## src/rtl/synth_pkg.sv

```systemverilog
// rtl/synth_pkg.sv - shared synth types: envelope FSM state encoding
package synth_pkg;

    typedef enum logic [2:0] {
        ENV_IDLE    = 3'd0,
        ENV_ATTACK  = 3'd1,
        ENV_DECAY   = 3'd2,
        ENV_SUSTAIN = 3'd3,
        ENV_RELEASE = 3'd4
    } env_state_t;

endpackage

```

## src/rtl/env_scaler.sv

```systemverilog
// rtl/env_scaler.sv - centre/multiply/shift of one wave sample by the envelope, registered
//   clk, rst (async active-low), ena (sample strobe), sample_in [N], env [ENV_W]
//   sample_out [N] registered enveloped sample, out_valid 1-clk pulse after ena
module env_scaler #(
    parameter int N     = 8,
    parameter int ENV_W = 8
) (
    input  logic             clk,
    input  logic             rst,
    input  logic             ena,
    input  logic [N-1:0]     sample_in,
    input  logic [ENV_W-1:0] env,
    output logic [N-1:0]     sample_out,
    output logic             out_valid
);

    localparam logic [N-1:0]                MID   = {1'b1, {(N-1){1'b0}}};
    localparam logic signed [N+ENV_W:0]     MID_P = (N+ENV_W+1)'(1) << (N-1);

    logic signed [N:0]       d;
    logic signed [N+ENV_W:0] p;
    logic [N-1:0]            sample_out_d, sample_out_q;
    logic                    out_valid_d, out_valid_q;

    always_comb begin
        d = $signed({1'b0, sample_in} - {1'b0, MID});
        // env is unsigned, so zero-extend it before the signed multiply
        p = $signed({{ENV_W{d[N]}}, d}) * $signed({{(N+1){1'b0}}, env});
        // the arithmetic shift floors toward -inf; the result always fits in N bits
        sample_out_d = ena ? N'(MID_P + (p >>> ENV_W)) : sample_out_q;
        out_valid_d  = ena;
    end

    always_ff @(posedge clk or negedge rst) begin
        if (!rst) begin
            sample_out_q <= MID;
            out_valid_q  <= 1'b0;
        end else begin
            sample_out_q <= sample_out_d;
            out_valid_q  <= out_valid_d;
        end
    end

    assign sample_out = sample_out_q;
    assign out_valid  = out_valid_q;

endmodule

```

## src/rtl/adsr_envelope.sv

```systemverilog
// rtl/adsr_envelope.sv - gate-driven ADSR amplitude envelope applied to one wave sample
//   clk, rst (async active-low), ena (sample strobe), gate (note on/off)
//   sample_in [N], attack_step/decay_step/sustain_level/release_step [ENV_W]
//   sample_out [N] registered, env [ENV_W], out_valid pulse, busy (state != IDLE)
module adsr_envelope
    import synth_pkg::*;
#(
    parameter int N     = 8,
    parameter int ENV_W = 8
) (
    input  logic             clk,
    input  logic             rst,
    input  logic             ena,
    input  logic             gate,
    input  logic [N-1:0]     sample_in,
    input  logic [ENV_W-1:0] attack_step,
    input  logic [ENV_W-1:0] decay_step,
    input  logic [ENV_W-1:0] sustain_level,
    input  logic [ENV_W-1:0] release_step,
    output logic [N-1:0]     sample_out,
    output logic [ENV_W-1:0] env,
    output logic             out_valid,
    output logic             busy
);

    localparam logic [ENV_W:0] ENV_MAX_W = {1'b0, {ENV_W{1'b1}}};

    logic             gate_q;
    env_state_t       state_q, state_d;
    logic [ENV_W-1:0] env_q, env_d;
    logic             rise, fall;
    logic [ENV_W:0]   att_sum;
    logic [ENV_W-1:0] dec_val;

    assign rise = gate & ~gate_q;
    assign fall = ~gate & gate_q;

    always_comb begin
        state_d = state_q;
        env_d   = env_q;
        att_sum = {1'b0, env_q} + {1'b0, attack_step};
        dec_val = env_q - decay_step;

        // Gate edges only move the FSM; env keeps its value so a retrigger
        // continues from the current level instead of clicking back to 0.
        if (rise) begin
            state_d = ENV_ATTACK;
        end else if (fall) begin
            if (state_q == ENV_ATTACK || state_q == ENV_DECAY || state_q == ENV_SUSTAIN)
                state_d = ENV_RELEASE;
        end else if (ena) begin
            case (state_q)
                ENV_ATTACK: begin
                    if (attack_step == '0 || att_sum >= ENV_MAX_W) begin
                        env_d   = '1;
                        state_d = ENV_DECAY;
                    end else begin
                        env_d = att_sum[ENV_W-1:0];
                    end
                end
                ENV_DECAY: begin
                    // decay_step >= env_q guards dec_val against wrap-around
                    if (decay_step == '0 || env_q <= sustain_level ||
                        decay_step >= env_q || dec_val <= sustain_level) begin
                        env_d   = sustain_level;
                        state_d = ENV_SUSTAIN;
                    end else begin
                        env_d = dec_val;
                    end
                end
                ENV_SUSTAIN: begin
                    env_d = sustain_level;
                end
                ENV_RELEASE: begin
                    if (release_step == '0 || env_q <= release_step) begin
                        env_d   = '0;
                        state_d = ENV_IDLE;
                    end else begin
                        env_d = env_q - release_step;
                    end
                end
                default: begin
                    env_d = env_q;
                end
            endcase
        end
    end

    always_ff @(posedge clk or negedge rst) begin
        if (!rst) begin
            gate_q  <= 1'b0;
            state_q <= ENV_IDLE;
            env_q   <= '0;
        end else begin
            gate_q  <= gate;
            state_q <= state_d;
            env_q   <= env_d;
        end
    end

    // Scaler sees env before this ena's update
    env_scaler #(
        .N     (N),
        .ENV_W (ENV_W)
    ) u_env_scaler (
        .clk        (clk),
        .rst        (rst),
        .ena        (ena),
        .sample_in  (sample_in),
        .env        (env_q),
        .sample_out (sample_out),
        .out_valid  (out_valid)
    );

    assign env  = env_q;
    assign busy = (state_q != ENV_IDLE);

endmodule

```

## config.mk

```make
export PLATFORM = asap7
export DESIGN_NAME = adsr_envelope
export DESIGN_NICKNAME = d
export VERILOG_FILES = /design/src/rtl/synth_pkg.sv /design/src/rtl/env_scaler.sv /design/src/rtl/adsr_envelope.sv
export SDC_FILE = /design/constraint.sdc
export NUM_CORES = 1
export LEC_CHECK = 0
export CORE_ASPECT_RATIO = 0.5
export CORE_UTILIZATION = 45
export CORNER = TC
export CTS_CLUSTER_DIAMETER = 40
export DETAILED_ROUTE_END_ITERATION = 8
export DONT_BUFFER_PORTS = 1
export PLACE_DENSITY = 0.59
export SLEW_MARGIN = 20
export SYNTH_ARGS = -nofsm -noshare
export SYNTH_HDL_FRONTEND = slang
export SYNTH_HIERARCHICAL = 1
export SYNTH_MINIMUM_KEEP_SIZE = 0
export SYNTH_SLANG_ARGS = --single-unit
```

## constraint.sdc

```tcl
# times in ps, capacitances in fF
create_clock -name clk -period 1970 [get_ports clk]
set_input_delay 197 -clock clk [delete_from_list [all_inputs] [get_ports clk]]
set_output_delay 197 -clock clk [all_outputs]
set_load 0.5 [all_outputs]
```

==> flow_summary.yaml, run 1 <==
detailed_routing:
  routed-wl-m3_um: 766
  via_count: 5646
  drc: 0
  drt_pass1_iterations: 4
  antenna_violating_nets_post_route: 0
  wirelength_m2_um: 664
  detailroute.wirelength.m4_um: 92
  routed_wl_mm: 1.597
  routed_via_density: 7.488
  wl_per_cell_um: 2.118
  drt_first_iter_violations: 118
timing:
  final_hold_viol_count: 0
  setup_repair_after_global_routing_missed_its_margin: "false"
  report.final.slew_viol_count: 0
  max_freq_mhz: 1127
  min_period_over_period_pct: 45.03
  final.setup_skew_ps: 2.929
  totalNegativeSetupSlack_ps: 0
  timing_worst_slew_pin_value_ps: 197.8
  timing.final.setup_violations: 0
  finalCriticalPeriod_ps: 887.2
  holdWs_ps: 71.33
  slew_headroom_pct: 38.18
cts:
  tritoncts_clock_tree: "built"
  cts.reportedPaths.clkPinSlew_ps: 27
  cts-root-to-sink-buffers: 2
  clk-insertion-delay-late_ps: 54
  cts_max_level: 1
  cts-hold-fix-buffers: 0
  postCtsResizedCells: 0
  cts.repair_timing.setup_buffer_count: 0
  clkSinkCount: 21
  cts_inserted_buffers: 3
  cts-root-buf: "BUFx4"
status:
  run_status: "completed"
worst_setup_path:
  worst-setup-path-type: "reg2reg"
  worstPathArrival_ps: 926
  timing.critical_path.from_type: "register"
  endpoint_kind: "register"
  critical_path.max_fanout: 13
  critPathRequiredTime_ps: 2009
place:
  hpwlAfterDp_mm: 1.342
  numPortBuffers: 0
  placed_area_um2: 81.56
  place_congestion: 0.6170
logic_synthesis:
  synth.yosys.seq_area_share_pct: 9.724
  asr_flop_ratio_synth_pct: 100.0
  post_synth_instance_area_um2: 81.87
  synth_top_cell_by_area: "FAx1"
  yosysWarnings: 33
  postSynthAreaPerCell_um2: 0.1178
  postSynthRegisterBits: 21
  postSynth.topFlopCell: "DFFASRHQNx1"
  synthDistinctLibCells: 42
  synth_cells: 695
  post-synth-top-area-fraction_pct: 12.22
  synth.area.top_cells: "FAx1, XNOR2x2, DFFASRHQNx1"
flow_run:
  cap_viol_max_count: 0
global_route:
  grt_first_pass_wirelength_mm: 2.580
  gr_overflow_total: 0
  grt_start_max_net_pins: 22
  vias_in_the_first_global_route: 5314
  global_route.usage.total_pct: 7.989
min_path:
  hold_path_class: "reg2reg"
die:
  ioPinCount: 62
  core_region_area_um2: 179.6
  num_rows: 35
  initial_standard_cell_utilization_of_the_core_pct: 45.58
  dieArea_um2: 243.1
  die_height_um: 11.54
  dieWidth_um: 21.07
layout:
  commonest_non_fill_non_tap_cells_in_the_layout: "INVx1, AND2x2, XNOR2x2, FAx1, NAND2x1"
  drive_above_1_share_pct: 39.62
  layout_commonest_cell: "INVx1"
  num-nets-final: 778
  num_antenna_cells: 0
  flow.area_growth_from_synthesis_pct: 0.1065
  post-route-cell-area_um2: 81.95
## state kept, by name, summed over array words and instances, names as in the netlist
| name | count |
|---|---|
| env | 8 |
| u_env_scaler/sample_out | 8 |
| state_q | 3 |
| gate_q | 1 |
| u_env_scaler/out_valid | 1 |
## kinds of logic (layout without fill, tap and decap cells)
logic type,after synthesis,in the layout,share of synthesized area (%)
adder cells (fa/ha/maj),76,76,16.54
AND/OR/NAND/NOR,231,231,25.81
XOR/XNOR,89,89,17.60
buffers and inverters,140,110,9.546
AO/OA/AOI/OAI,136,136,20.68
flip-flops,21,21,9.724
other,2,21,0.1069
## worst max-delay path, cell delays in order, from the launching register on
cell,delay [ps]
DFFASRHQNx1,121
INVx1,81
XNOR2x2,52
XNOR2x2,30
AND2x2,40
FAx1,51
INVx1,18
FAx1,38
INVx1,19
FAx1,160
XOR2x2,53
NAND2x1,25
OR4x1,29
OA21x2,24
AND5x1,38
OA31x2,29
OA31x2,29
OA31x2,25
## cells in the mapped netlist (3+ instances only)
library cell	number
INVx1	106
AO21x1	35
OA31x2	10
OA21x2	27
FAx1	49
NOR2x1	18
MAJx2	27
OA211x2	14
AOI21x1	7
AND2x2	67
AND2x4	3
AO221x1	11
OR3x1	15
BUFx2	20
DFFASRHQNx1	21
AOI211x1	8
OR4x1	13
XOR2x2	29
BUFx6f	7
OAI22x1	3
XNOR2x1	9
BUFx4f	3
AND3x1	25
AND4x1	9
OR2x2	30
NAND2x1	42
OA22x2	3
XNOR2x2	51
NOR3x1	4
BUFx3	4
OAI21x1	9
## path summary, 6_finish.rpt
kind,start,to,slack (ps),cells after the start
setup / recovery,env[1],u_env_scaler/sample_out[7],1083,17
hold / removal,u_env_scaler/sample_out[4],u_env_scaler/sample_out[4],71,2
setup reg to reg,env[1],u_env_scaler/sample_out[7],1083,17
hold reg to reg,u_env_scaler/sample_out[4],u_env_scaler/sample_out[4],71,2
max in group asynchronous,rst,u_env_scaler/sample_out[7],1830,0
min in group asynchronous,rst,u_env_scaler/sample_out[1],114,0
## cell type report
class                      count  area [µm²]
fill                         979       97.67
multi-input combinational    532       66.00
sequential                    21       7.961
inverter                     106       4.636
tap                           70       2.041
tie                           21      0.9185
clock buffer                   3      0.3062
clock inverter                 1     0.08748
## through the flow
step | worst slack (ps) | std cells | utilization [%]
global route | 1043 | 754 | 45.63
finish | 1083 | 754 | 45.63
CTS | 1079 | 754 | 45.63
detailed placement | 1069 | 750 | 45.41
global placement | 1081 | 750 | 45.41
floorplan | 1173 | 714 | -
## metal layers
| layer | vias to the layer above | global-route usage, % | share of wire (%) |
|---|---|---|---|
| M7 | - | 0 | 0.13 |
| M6 | 2 | 0 | 0 |
| M5 | 2 | 2.258 | 4.4 |
| M4 | 61 | 1.057 | 5.8 |
| M3 | 243 | 16.26 | 48 |
| M2 | 3214 | 19.16 | 42 |
| M1 | 2124 | - | - |
Power of run 1 is left out: the tool's default activity adds up to more than one toggle a clock period on the data nets, which glitch-free logic cannot reach.
==> inputs of run 2 (changes only) <==
==> constraint.sdc (replaced) <==
# times in ps, capacitances in fF
create_clock -name clk -period 900 [get_ports clk]
set_input_delay 90 -clock clk [delete_from_list [all_inputs] [get_ports clk]]
set_output_delay 90 -clock clk [all_outputs]
set_load 0.5 [all_outputs]
==> run 2 against run 1 <==
Effect of this change: wire length up 3.4%; register-to-register slack worse by 980 ps; design area up 1.2%; clock skew up 0.17 ps; via count up 1.5%; hold slack worse by 64 ps; global-route usage up 0.40 points; fmax up 12%; sequential cell count unchanged; critical path depth unchanged; first-iteration DRC count up 14%; critical path type unchanged; largest cell class unchanged; highest routed layer is now M5.
==> flow_summary.yaml, run 2 (synthesis results as in run 1) <==
status:
  run_status: "completed"
worst_setup_path:
  critical_path.max_fanout: 13
  endpoint_kind: "register"
  timing.critical_path.from_type: "register"
  critPathRequiredTime_ps: 939
  worstPathArrival_ps: 834
  worst-setup-path-type: "reg2reg"
  ff2ff_setup_slack_ps: 105
die:
  die_height_um: 11.54
  ioPinCount: 62
  num_rows: 35
  dieArea_um2: 243.1
  core_region_area_um2: 179.6
  initial_standard_cell_utilization_of_the_core_pct: 45.58
  dieWidth_um: 21.07
timing:
  final.setup_skew_ps: 3.103
  timing.final.setup_violations: 0
  slew_headroom_pct: 38.96
  min_period_over_period_pct: 88.32
  totalNegativeSetupSlack_ps: 0
  report.final.slew_viol_count: 0
  finalCriticalPeriod_ps: 794.9
  timing_worst_slew_pin_value_ps: 195.3
  max_freq_mhz: 1258
  setup_repair_after_global_routing_missed_its_margin: "false"
  final_hold_viol_count: 0
global_route:
  gr_overflow_total: 0
  grt_start_max_net_pins: 22
  vias_in_the_first_global_route: 5292
  grt_first_pass_wirelength_mm: 2.673
  gr-usage-m2_pct: 20.34
  groute.layer.m4.usage_pct: 1.528
  global_route.usage.total_pct: 8.388
  m3_demand_to_capacity_share_in_global_routing_pct: 17.01
  global_route.peak_usage_layer: "M2"
min_path:
  hold_path_class: "in2async"
cts:
  clk-insertion-delay-late_ps: 55
  cts.repair_timing.setup_buffer_count: 0
  cts-root-buf: "BUFx4"
  tritoncts_clock_tree: "built"
  clkSinkCount: 21
  cts-root-to-sink-buffers: 2
  cts_max_level: 1
  cts-hold-fix-buffers: 0
  cts_inserted_buffers: 3
  cts.reportedPaths.clkPinSlew_ps: 27
  postCtsResizedCells: 0
detailed_routing:
  antenna_violating_nets_post_route: 0
  via_count: 5730
  wl_per_cell_um: 2.158
  drc: 0
  drt_first_iter_violations: 134
  routed_wl_mm: 1.651
  drt_pass1_iterations: 4
  routed_via_density: 7.490
layout:
  flow.area_growth_from_synthesis_pct: 1.282
  num_antenna_cells: 0
  drive_above_1_share_pct: 40.58
  multi_input_area_um2: 66.00
  num-nets-final: 789
  register_area_um2: 7.961
  layout_commonest_cell: "INVx1"
  filler_cell_count: 950
  commonest_non_fill_non_tap_cells_in_the_layout: "INVx1, AND2x2, XNOR2x2, FAx1, NAND2x1"
place:
  numPortBuffers: 0
  place_congestion: 0.5753
  hpwlAfterDp_mm: 1.395
flow_run:
  cap_viol_max_count: 0
## run 2: cell count changes in the layout (fill, tap and decap cells not counted)
cell	previous run	this run
BUFx3	0	11
## run 2: metal layers
metal | up-vias | wire (µm)
M1 | 2147 | -
M3 | 298 | 799
M6 | 0 | 0
M5 | 0 | 60
M7 | - | 0
M4 | 59 | 131
M2 | 3226 | 660
## run 2: final timing paths
check	startpoint	end	cells past startpoint
setup / recovery	env[1]	u_env_scaler/sample_out[7]	17
hold / removal	rst	state_q[2]	0
hold reg to reg	u_env_scaler/sample_out[3]	u_env_scaler/sample_out[3]	2
setup reg to reg	env[1]	u_env_scaler/sample_out[7]	17
max in group asynchronous	rst	u_env_scaler/sample_out[7]	0
min in group clk	gate	gate_q	0
## run 2: metrics by stage
| stage | hold slack (ps) | cell area (µm²) | util [%] | setup WS, ps | cells |
|---|---|---|---|---|---|
| after global placement | 70.05 | 82.52 | 45.94 | 116.1 | 761 |
| after global routing | 5.252 | 82.92 | 46.16 | 76.98 | 765 |
| final | 6.981 | 82.92 | 46.16 | 105.1 | 765 |
| after floorplan | 63.33 | 82.70 | - | 170.7 | 714 |
| after detailed placement | 69.98 | 82.52 | 45.94 | 107.5 | 761 |
| after CTS | 7.334 | 82.92 | 46.16 | 106.9 | 765 |
## run 2: final cells by class
cell class | count | area share (%)
inverters | 106 | 5.592
tie cells | 21 | 1.108
well taps | 70 | 2.462
flip-flops and latches | 21 | 9.601
repair buffers | 11 | 1.161
multi-input cells | 532 | 79.60
clock buffers | 3 | 0.3693
clock inverters | 1 | 0.1055
## run 2: critical path: stages (launching register included)
cell,delay [ps]
DFFASRHQNx1,65
INVx1,48
XNOR2x2,50
XNOR2x2,29
AND2x2,40
FAx1,51
INVx1,18
FAx1,38
INVx1,19
FAx1,160
XOR2x2,54
NAND2x1,25
OR4x1,29
OA21x2,24
AND5x1,38
OA31x2,29
OA31x2,29
OA31x2,25
Power of run 2 is left out for the same reason.
==> inputs of run 3 (changes only) <==
--- a/config.mk
+++ b/config.mk
@@ -5,13 +5,16 @@
 export SDC_FILE = /design/constraint.sdc
 export NUM_CORES = 1
 export LEC_CHECK = 0
+export ABC_AREA = 1
 export CORE_ASPECT_RATIO = 0.5
 export CORE_UTILIZATION = 45
 export CORNER = TC
 export CTS_CLUSTER_DIAMETER = 40
 export DETAILED_ROUTE_END_ITERATION = 8
 export DONT_BUFFER_PORTS = 1
+export MAX_ROUTING_LAYER = M5
 export PLACE_DENSITY = 0.59
+export SKIP_CTS_REPAIR_TIMING = 1
 export SLEW_MARGIN = 20
 export SYNTH_ARGS = -nofsm -noshare
 export SYNTH_HDL_FRONTEND = slang
==> run 3 against run 2 <==
Effect of this change: sequential share of layout area is 0.39 points lower; critical path depth is 4 lower; via count is 0.38% higher; wire length is 1.7% higher; critical endpoint is now u_env_scaler/sample_out[6].
==> flow_summary.yaml, run 3 <==
timing:
  finalCriticalPeriod_ps: 781.3
  slew_headroom_pct: 26.89
  final_hold_viol_count: 0
  timing.final.setup_violations: 0
  final.setup_skew_ps: 2.622
  timing_worst_slew_pin_value_ps: 233.9
  setup_ws_ps: 118.7
  totalNegativeSetupSlack_ps: 0
  max_freq_mhz: 1280
  min_period_over_period_pct: 86.81
  report.final.slew_viol_count: 0
  setup_repair_after_global_routing_missed_its_margin: "false"
cts:
  cts_inserted_buffers: 3
  tritoncts_clock_tree: "built"
  cts_max_level: 1
  clk-insertion-delay-late_ps: 54
  cts-root-to-sink-buffers: 2
  cts-root-buf: "BUFx4"
  clkSinkCount: 21
  cts.reportedPaths.clkPinSlew_ps: 27
logic_synthesis:
  yosys.cell_count.top_type: "INVx1"
  postSynthAreaPerCell_um2: 0.1096
  postSynthRegisterBits: 21
  synth.yosys.seq_area_share_pct: 9.289
  asr_flop_ratio_synth_pct: 100.0
  yosysWarnings: 33
  synth_top_cell_by_area: "FAx1"
  synthDistinctLibCells: 41
  yosys-top-cells-count: "INVx1, NAND2x1, AND2x2, NOR2x1, AOI21x1"
  synth_cells: 782
  postSynth.topFlopCell: "DFFASRHQNx1"
  post-synth-top-area-fraction_pct: 11.67
  post_synth_instance_area_um2: 85.70
  synth.area.top_cells: "FAx1, XOR2x2, DFFASRHQNx1"
global_route:
  global_route.usage.total_pct: 10.88
  grt_start_max_net_pins: 22
  grt_first_pass_wirelength_mm: 2.743
  gr_overflow_total: 0
  vias_in_the_first_global_route: 5460
place:
  place_congestion: 0.6247
  numPortBuffers: 0
  hpwlAfterDp_mm: 1.483
  worst_setup_slack_after_placement_ps: 112.9
detailed_routing:
  detailroute.wirelength.m4_um: 139
  drt_pass1_iterations: 4
  wl_per_cell_um: 1.973
  wirelength_m2_um: 673
  drc: 0
  antenna_violating_nets_post_route: 0
  via_count: 5752
  routed-wl-m3_um: 806
  routed_wl_mm: 1.679
  routed_via_density: 6.759
  drt_first_iter_violations: 108
worst_setup_path:
  critPathRequiredTime_ps: 952
  r2r-end: "u_env_scaler/sample_out[6]"
  ff2ff_setup_slack_ps: 119
  worstPathArrival_ps: 833
  crit-reg2reg-launch: "env[4]"
  number_of_cells_traversed_by_the_worst_register_to_register_path: 13
  worst-setup-path-type: "reg2reg"
  timing.critical_path.from_type: "register"
  critical_path.max_fanout: 14
  endpoint_kind: "register"
layout:
  filler_cell_count: 1050
  num-nets-final: 875
  num_antenna_cells: 0
  layout_commonest_cell: "INVx1"
  flow.area_growth_from_synthesis_pct: 0.8339
  commonest_non_fill_non_tap_cells_in_the_layout: "INVx1, NAND2x1, AND2x2, NOR2x1, AOI21x1"
  drive_above_1_share_pct: 24.97
die:
  core_region_area_um2: 183.7
  dieArea_um2: 253.0
  die_height_um: 11.76
  ioPinCount: 62
  dieWidth_um: 21.52
  num_rows: 35
  initial_standard_cell_utilization_of_the_core_pct: 46.65
flow_run:
  cap_viol_max_count: 0
status:
  run_status: "completed"
min_path:
  hold_path_class: "in2async"
run 3: changes by cell type after synthesis, sizes merged, moves of 28 or more:
cell	before	now
XNOR2	60	14
INV	106	162
OAI21	9	42
AOI21	7	55
NOR2	18	69
NAND2	42	89
XOR2	29	57
run 3: cell families (layout without fill, tap and decap cells):
kind of cell / after synthesis / count (layout) / synth area share, %
AOI/OAI and AO/OA: 164 / 164 / 21.49
xor gates and xnor gates: 71 / 71 / 13.41
adders and majority gates: 54 / 54 / 12.44
buffers and inverters: 193 / 173 / 12.10
DFF: 21 / 21 / 9.289
other: 2 / 21 / 0.1021
and+or+nand+nor: 277 / 277 / 31.18
run 3: worst max-delay path, cell delays in order, from the launching register on:
cell and delay (ps):
DFFASRHQNx1 107, INVx1 95, XNOR2x1 46, NOR2x2 25, AO21x1 30, FAx1 168
XOR2x2 65, FAx1 65, XOR2x2 47, AND2x2 24, AO221x1 27, AO21x1 26
XOR2x1 25, AO21x2 25
run 3: through the flow:
step | utilization, % | instance area [µm²] | hold WS (ps) | cells
6_report | 47.04 | 86.42 | 3.771 | 851
3_3_place_gp | 46.83 | 86.02 | 66.07 | 847
2_1_floorplan | - | 86.53 | 63.33 | 801
5_1_grt | 47.04 | 86.42 | 0.4837 | 851
4_1_cts | 47.04 | 86.42 | 3.291 | 851
3_5_place_dp | 46.83 | 86.02 | 65.86 | 847
run 3: cell type report:
type	instances	area (µm²)	share of cell area, %
Timing Repair Buffer	7	0.6124	0.7086
Tap cell	70	2.041	2.362
Clock inverter	1	0.08748	0.1012
Inverter	162	7.203	8.335
Multi-Input combinational cell	566	67.29	77.86
Sequential cell	21	7.961	9.212
Tie cell	21	0.9185	1.063
Clock buffer	3	0.3062	0.3543
run 3: how the worst max path moves through the flow:
stage	cells after the start	to	slack, ps	startpoint
2_1_floorplan	21	u_env_scaler/sample_out[7]	219	env[1]
3_3_place_gp	13	u_env_scaler/sample_out[6]	122	env[4]
3_5_place_dp	13	u_env_scaler/sample_out[6]	113	env[4]
4_1_cts	13	u_env_scaler/sample_out[6]	111	env[4]
5_1_grt	13	u_env_scaler/sample_out[6]	89	env[4]
6_report	13	u_env_scaler/sample_out[6]	119	env[4]
run 3: per-layer routing:
| layer | vias to the layer above | GRT usage [%] | share of wire, % |
|---|---|---|---|
| M1 | 2287 | - | - |
| M2 | 3161 | 19.54 | 40 |
| M3 | 253 | 17.07 | 48 |
| M4 | 51 | 2.070 | 8.3 |
| M5 | 0 | 1.760 | 3.6 |
| M6 | 0 | - | 0 |
| M7 | - | - | 0 |
Power of run 3 is left out for the same reason.
